**src/rtl/instr_encoder_loader.sv**
```systemverilog
// Instruction encoder / boot-loader: packs DP, LDR/STR and B field bundles into
// 32-bit words and writes them sequentially into imem while holding the CPU in reset.
module instr_encoder_loader #(
    parameter int ADDR_W    = 6,
    parameter int BASE_ADDR = 0,
    parameter int MAX_WORDS = 64
) (
    input  logic              clk,
    input  logic              reset,
    input  logic              start,
    input  logic              in_valid,
    output logic              in_ready,
    input  logic              in_last,
    input  logic [1:0]        in_op,
    input  logic              in_i,
    input  logic [3:0]        in_cmd,
    input  logic              in_s,
    input  logic              in_l,
    input  logic [3:0]        in_cond,
    input  logic [3:0]        in_rn,
    input  logic [3:0]        in_rd,
    input  logic [11:0]       in_src2,
    input  logic [23:0]       in_imm24,
    output logic              mem_we,
    output logic [ADDR_W-1:0] mem_addr,
    output logic [31:0]       mem_wdata,
    output logic [ADDR_W:0]   word_count,
    output logic              cpu_hold,
    output logic              done,
    output logic              err_op,
    output logic              err_ovf
);

    localparam logic [ADDR_W-1:0] BASE    = ADDR_W'(BASE_ADDR);
    localparam logic [ADDR_W:0]   MAX_CNT = (ADDR_W+1)'(MAX_WORDS);

    typedef enum logic [1:0] {
        S_IDLE,
        S_LOAD,
        S_WRITE,
        S_DONE
    } state_t;

    state_t      state, state_nx;
    logic        accept;
    logic        is_illegal;
    logic        is_full;
    logic        last_q;
    logic [31:0] enc_word;

    assign accept     = in_valid & in_ready;
    assign is_illegal = (in_op == 2'b11);
    assign is_full    = (word_count == MAX_CNT);

    always_comb begin
        enc_word = '0;
        case (in_op)
            2'b00:   enc_word = {in_cond, 2'b00, in_i, in_cmd, in_s, in_rn, in_rd, in_src2};
            2'b01:   enc_word = {in_cond, 2'b01, 1'b0, 1'b1, 1'b1, 1'b0, 1'b0, in_l,
                                 in_rn, in_rd, in_src2};
            2'b10:   enc_word = {in_cond, 2'b10, 2'b10, in_imm24};
            default: enc_word = '0;
        endcase
    end

    always_ff @(posedge clk or posedge reset) begin
        if (reset) state <= S_IDLE;
        else       state <= state_nx;
    end

    always_comb begin
        state_nx = state;
        in_ready = 1'b0;
        mem_we   = 1'b0;
        done     = 1'b0;
        cpu_hold = 1'b1;
        case (state)
            S_IDLE: begin
                if (start) state_nx = S_LOAD;
            end
            S_LOAD: begin
                in_ready = 1'b1;
                if (accept) begin
                    if (is_full)         state_nx = S_DONE;
                    else if (is_illegal) state_nx = in_last ? S_DONE : S_LOAD;
                    else                 state_nx = S_WRITE;
                end
            end
            S_WRITE: begin
                mem_we   = 1'b1;
                state_nx = last_q ? S_DONE : S_LOAD;
            end
            S_DONE: begin
                done     = 1'b1;
                cpu_hold = 1'b0;
                if (start) state_nx = S_LOAD;
            end
            default: state_nx = S_IDLE;
        endcase
    end

    // Address/count advance on leaving WRITE so the strobe cycle sees the current slot.
    always_ff @(posedge clk or posedge reset) begin
        if (reset) begin
            mem_addr   <= BASE;
            mem_wdata  <= '0;
            word_count <= '0;
            err_op     <= 1'b0;
            err_ovf    <= 1'b0;
            last_q     <= 1'b0;
        end else begin
            case (state)
                S_IDLE, S_DONE: begin
                    if (start) begin
                        mem_addr   <= BASE;
                        word_count <= '0;
                        err_op     <= 1'b0;
                        err_ovf    <= 1'b0;
                    end
                end
                S_LOAD: begin
                    if (accept) begin
                        if (is_full) begin
                            err_ovf <= 1'b1;
                        end else if (is_illegal) begin
                            err_op <= 1'b1;
                        end else begin
                            mem_wdata <= enc_word;
                            last_q    <= in_last;
                        end
                    end
                end
                S_WRITE: begin
                    mem_addr   <= mem_addr + ADDR_W'(1);
                    word_count <= word_count + (ADDR_W+1)'(1);
                end
                default: ;
            endcase
        end
    end

endmodule

```
**config.mk**
```make
export PLATFORM = asap7
export DESIGN_NAME = instr_encoder_loader
export DESIGN_NICKNAME = d
export VERILOG_FILES = /design/src/rtl/instr_encoder_loader.sv
export SDC_FILE = /design/constraint.sdc
export NUM_CORES = 1
export LEC_CHECK = 0
export BUFFER_PORTS_ARGS = -buffer_cell BUFx3_ASAP7_75t_R
export CAP_MARGIN = 10
export CORE_ASPECT_RATIO = 1.4
export CORE_MARGIN = 2
export CORE_UTILIZATION = 52
export CORNER = TC
export DETAILED_ROUTE_END_ITERATION = 10
export HOLD_SLACK_MARGIN = 2.0
export PLACE_DENSITY_LB_ADDON = 0.15
export RECOVER_POWER = 100
export SYNTH_ARGS = -nofsm -noshare
export SYNTH_HDL_FRONTEND = slang
export SYNTH_SLANG_ARGS = --single-unit
```
**constraint.sdc**
```tcl
# times in ps, capacitances in fF
create_clock -name clk -period 320 [get_ports clk]
set_input_delay 16 -clock clk [delete_from_list [all_inputs] [get_ports clk]]
set_output_delay 16 -clock clk [all_outputs]
set_load 10 [all_outputs]
```
==> results.yml <==
outcome:
  status: "finished with violations"
  violations: "slew limit"
critical_path:
  crit_path_end_kind: "flip-flop"
  cp-start-kind: "flip-flop"
  r2r_slack_ps: 15
  worst_ep_required_time_ps: 362
  cp_max_fo: 18
  worst_ep_arrival_time_ps: 346
  crit_type: "reg -> reg"
power:
  power_w: 0.00110
  vdd_drop_max_uv: 5310
  power_density_nw_per_um2: 18700
  leakagePower_nw: 42.8
die:
  die_y_microns: 14.7
  start_util_pct: 53.4
  die-width_microns: 11.7
  die_area_sq_um: 172
  core_region_area_sq_um: 80.2
  row_count: 39
  ios: 113
layout:
  diodes: 0
  areaGrowthSynthToFinish_pct: 37.3
  utilization_pct: 73.3
  final_layout_size_suffix_gt1_share_pct: 40.1
  fin_nets: 590
logic_synthesis:
  yosys.area_share.adder_pct: 0.306
  yosys.area_share.xor_xnor_pct: 0
  async_reset_ff_share_pct: 100
  yosys_warnings: 1
  ys_ff_latch: 50
  synth_comb_area_leader: "simple AND/OR/NAND/NOR gates"
  synth_area_leader_cell: "DFFASRHQNx1"
  synth_ff_type: "DFFASRHQNx1"
  synth.most_common_cell: "INVx1"
  seq_area_frac_synth_pct: 44.3
  synth_area_per_cell_sq_um: 0.130
  synth_area_leaders: "DFFASRHQNx1 44%, INVx1 7.4%, AOI21x1 6.5%"
  synth_compound_area_share_pct: 17.8
  synthesis.area_sq_um: 42.8
  yosysTopAreaCellShare_pct: 44.3
  synthSimpleGateAreaFrac_pct: 24.5
  netlist_instances: 330
  ys_types: 31
  synthTopCellsByCount: "72 x INVx1, 50 x DFFASRHQNx1, 26 x OR3x1"
drt:
  route.detailed.drc: 0
  dr.pass1.iters: 4
  ant_nets: 0
  dr.max_layer_used: "M5"
  viasPerCell: 6.12
  wl_m4_microns: 127
  avgRoutedWirePerCell_microns: 1.79
  first_iter_violations: 110
  m2Wirelength_microns: 337
  wirelength_mm: 1.09
  wl_m3_microns: 534
  vias: 3715
sta:
  fin_crit_ps: 305
  setup_tns_ps: 0
  holdWs_ps: 6.03
  setup_violations: 0
  fin_crit_sh_pct: 95.2
  timing.slew.headroom_pct: -33.8
  drv_slew: 51
  tightestPinTransition_ps: 428
  fin_skew_ps: 6.39
  max_freq_mhz: 3280
  finalHoldViolCount: 0
  rsz0062_at_grt: "no"
clock_network:
  cts_root_buffer: "BUFx2"
  postCtsSetupRepairBufs: 0
  h-tree-depth: 2
  cts.clk_slew.worst_paths_ps: 45
  cts_tree: "built"
  clock_path_buffers: 2
  cts_buffers: 5
  cts-resized-gates: 0
  hold_buffers: 40
  cts_sinks: 50
  clkLatencyLatePin_ps: 59
global_route:
  grt_max_degree: 51
  gr-total-overflow: 0
  grt_pass1_wl_mm: 1.71
  grt_usage_pct: 7.59
  grt_pass1_vias: 3521
placed_design:
  place_hpwl_microns: 833
  io_buffers: 112
  routabilityCongestion: 0.567
run:
  drv_cap: 0
hold_path:
  hp-class: "in -> reg"
[where the power goes]
group / total [W] / switching [W] / internal [W]
Sequential: 0.000331 / 0.0000542 / 0.000277
Combinational: 0.000667 / 0.000466 / 0.000201
Clock: 0.000101 / 0.0000581 / 0.0000425
[metrics by stage]
stage          area [sq um]  setup slack, ps  cells
6_report               58.8             15.5    607
5_1_grt                58.8             8.09    607
4_1_cts                59.4             23.1    605
3_5_place_dp           55.7             44.4    557
3_3_place_gp           55.7             48.8    557
2_1_floorplan          45.0             72.9    379
[sequential cells by signal, indices dropped and copies added, names as in the netlist]
register,cells
last_q,1
state,2
err_ovf,1
mem_addr,6
mem_wdata,32
err_op,1
word_count,7
[worst max-delay path, cell delays in order (launching register included)]
cell         delay (ps)
DFFASRHQNx1          84
AND4x2               51
NAND3x2              32
NAND2x2              24
BUFx2                53
OA21x2               37
[cell families (layout without fill, tap and decap cells)]
logic type / Yosys count / count (layout)
AOI/OAI and AO/OA: 71 / 71
adders and majority gates: 1 / 1
buffers and inverters: 97 / 247
DFF: 50 / 50
other: 1 / 50
and+or+nand+nor: 110 / 110
[layer usage]
layer | global-route usage (%) | up-vias
M4 | 3.53 | 78
M1 | - | 1422
M6 | 0 | 0
M2 | 14.3 | 1963
M5 | 3.62 | 0
M7 | 0 | -
M3 | 15.7 | 252
[layout make-up]
type	instances	area [sq um]
Clock buffer	8	0.816
Fill cell	482	21.4
Inverter	77	3.47
Timing Repair Buffer	162	12.8
Sequential cell	50	19.0
Tie cell	50	2.19
Tap cell	78	2.27
Multi-Input combinational cell	182	18.2
[path summary, 6_finish.rpt]
path,cells past startpoint,startpoint,end
setup / recovery,5,word_count[3]$_DFFE_PP0P_,mem_wdata[20]$_DFFE_PP0P_
hold / removal,5,in_imm24[22],mem_wdata[22]$_DFFE_PP0P_
setup reg to reg,5,word_count[3]$_DFFE_PP0P_,mem_wdata[20]$_DFFE_PP0P_
hold reg to reg,1,mem_wdata[18]$_DFFE_PP0P_,mem_wdata[18]$_DFFE_PP0P_
max in group asynchronous,3,reset,mem_wdata[1]$_DFFE_PP0P_
min in group asynchronous,3,reset,mem_addr[2]$_DFFE_PP0P_
[placed cells by master (no fill, tap or decap), types with 4 or more instances in the layout]
cell and instances:
INVx1 72, AND4x2 5, NAND2x1 23, AND4x1 21, OA21x2 7, NOR2x1 4, AND2x2 7, AOI21x1 24
BUFx2 101, TIEHIx1 50, AND3x1 11, BUFx3 66, OR3x1 26, AO32x1 4, OR2x2 6, AO21x1 19
OAI21x1 7, AO21x2 5, DFFASRHQNx1 50
Note: power is estimated with default switching activity, not from simulation.
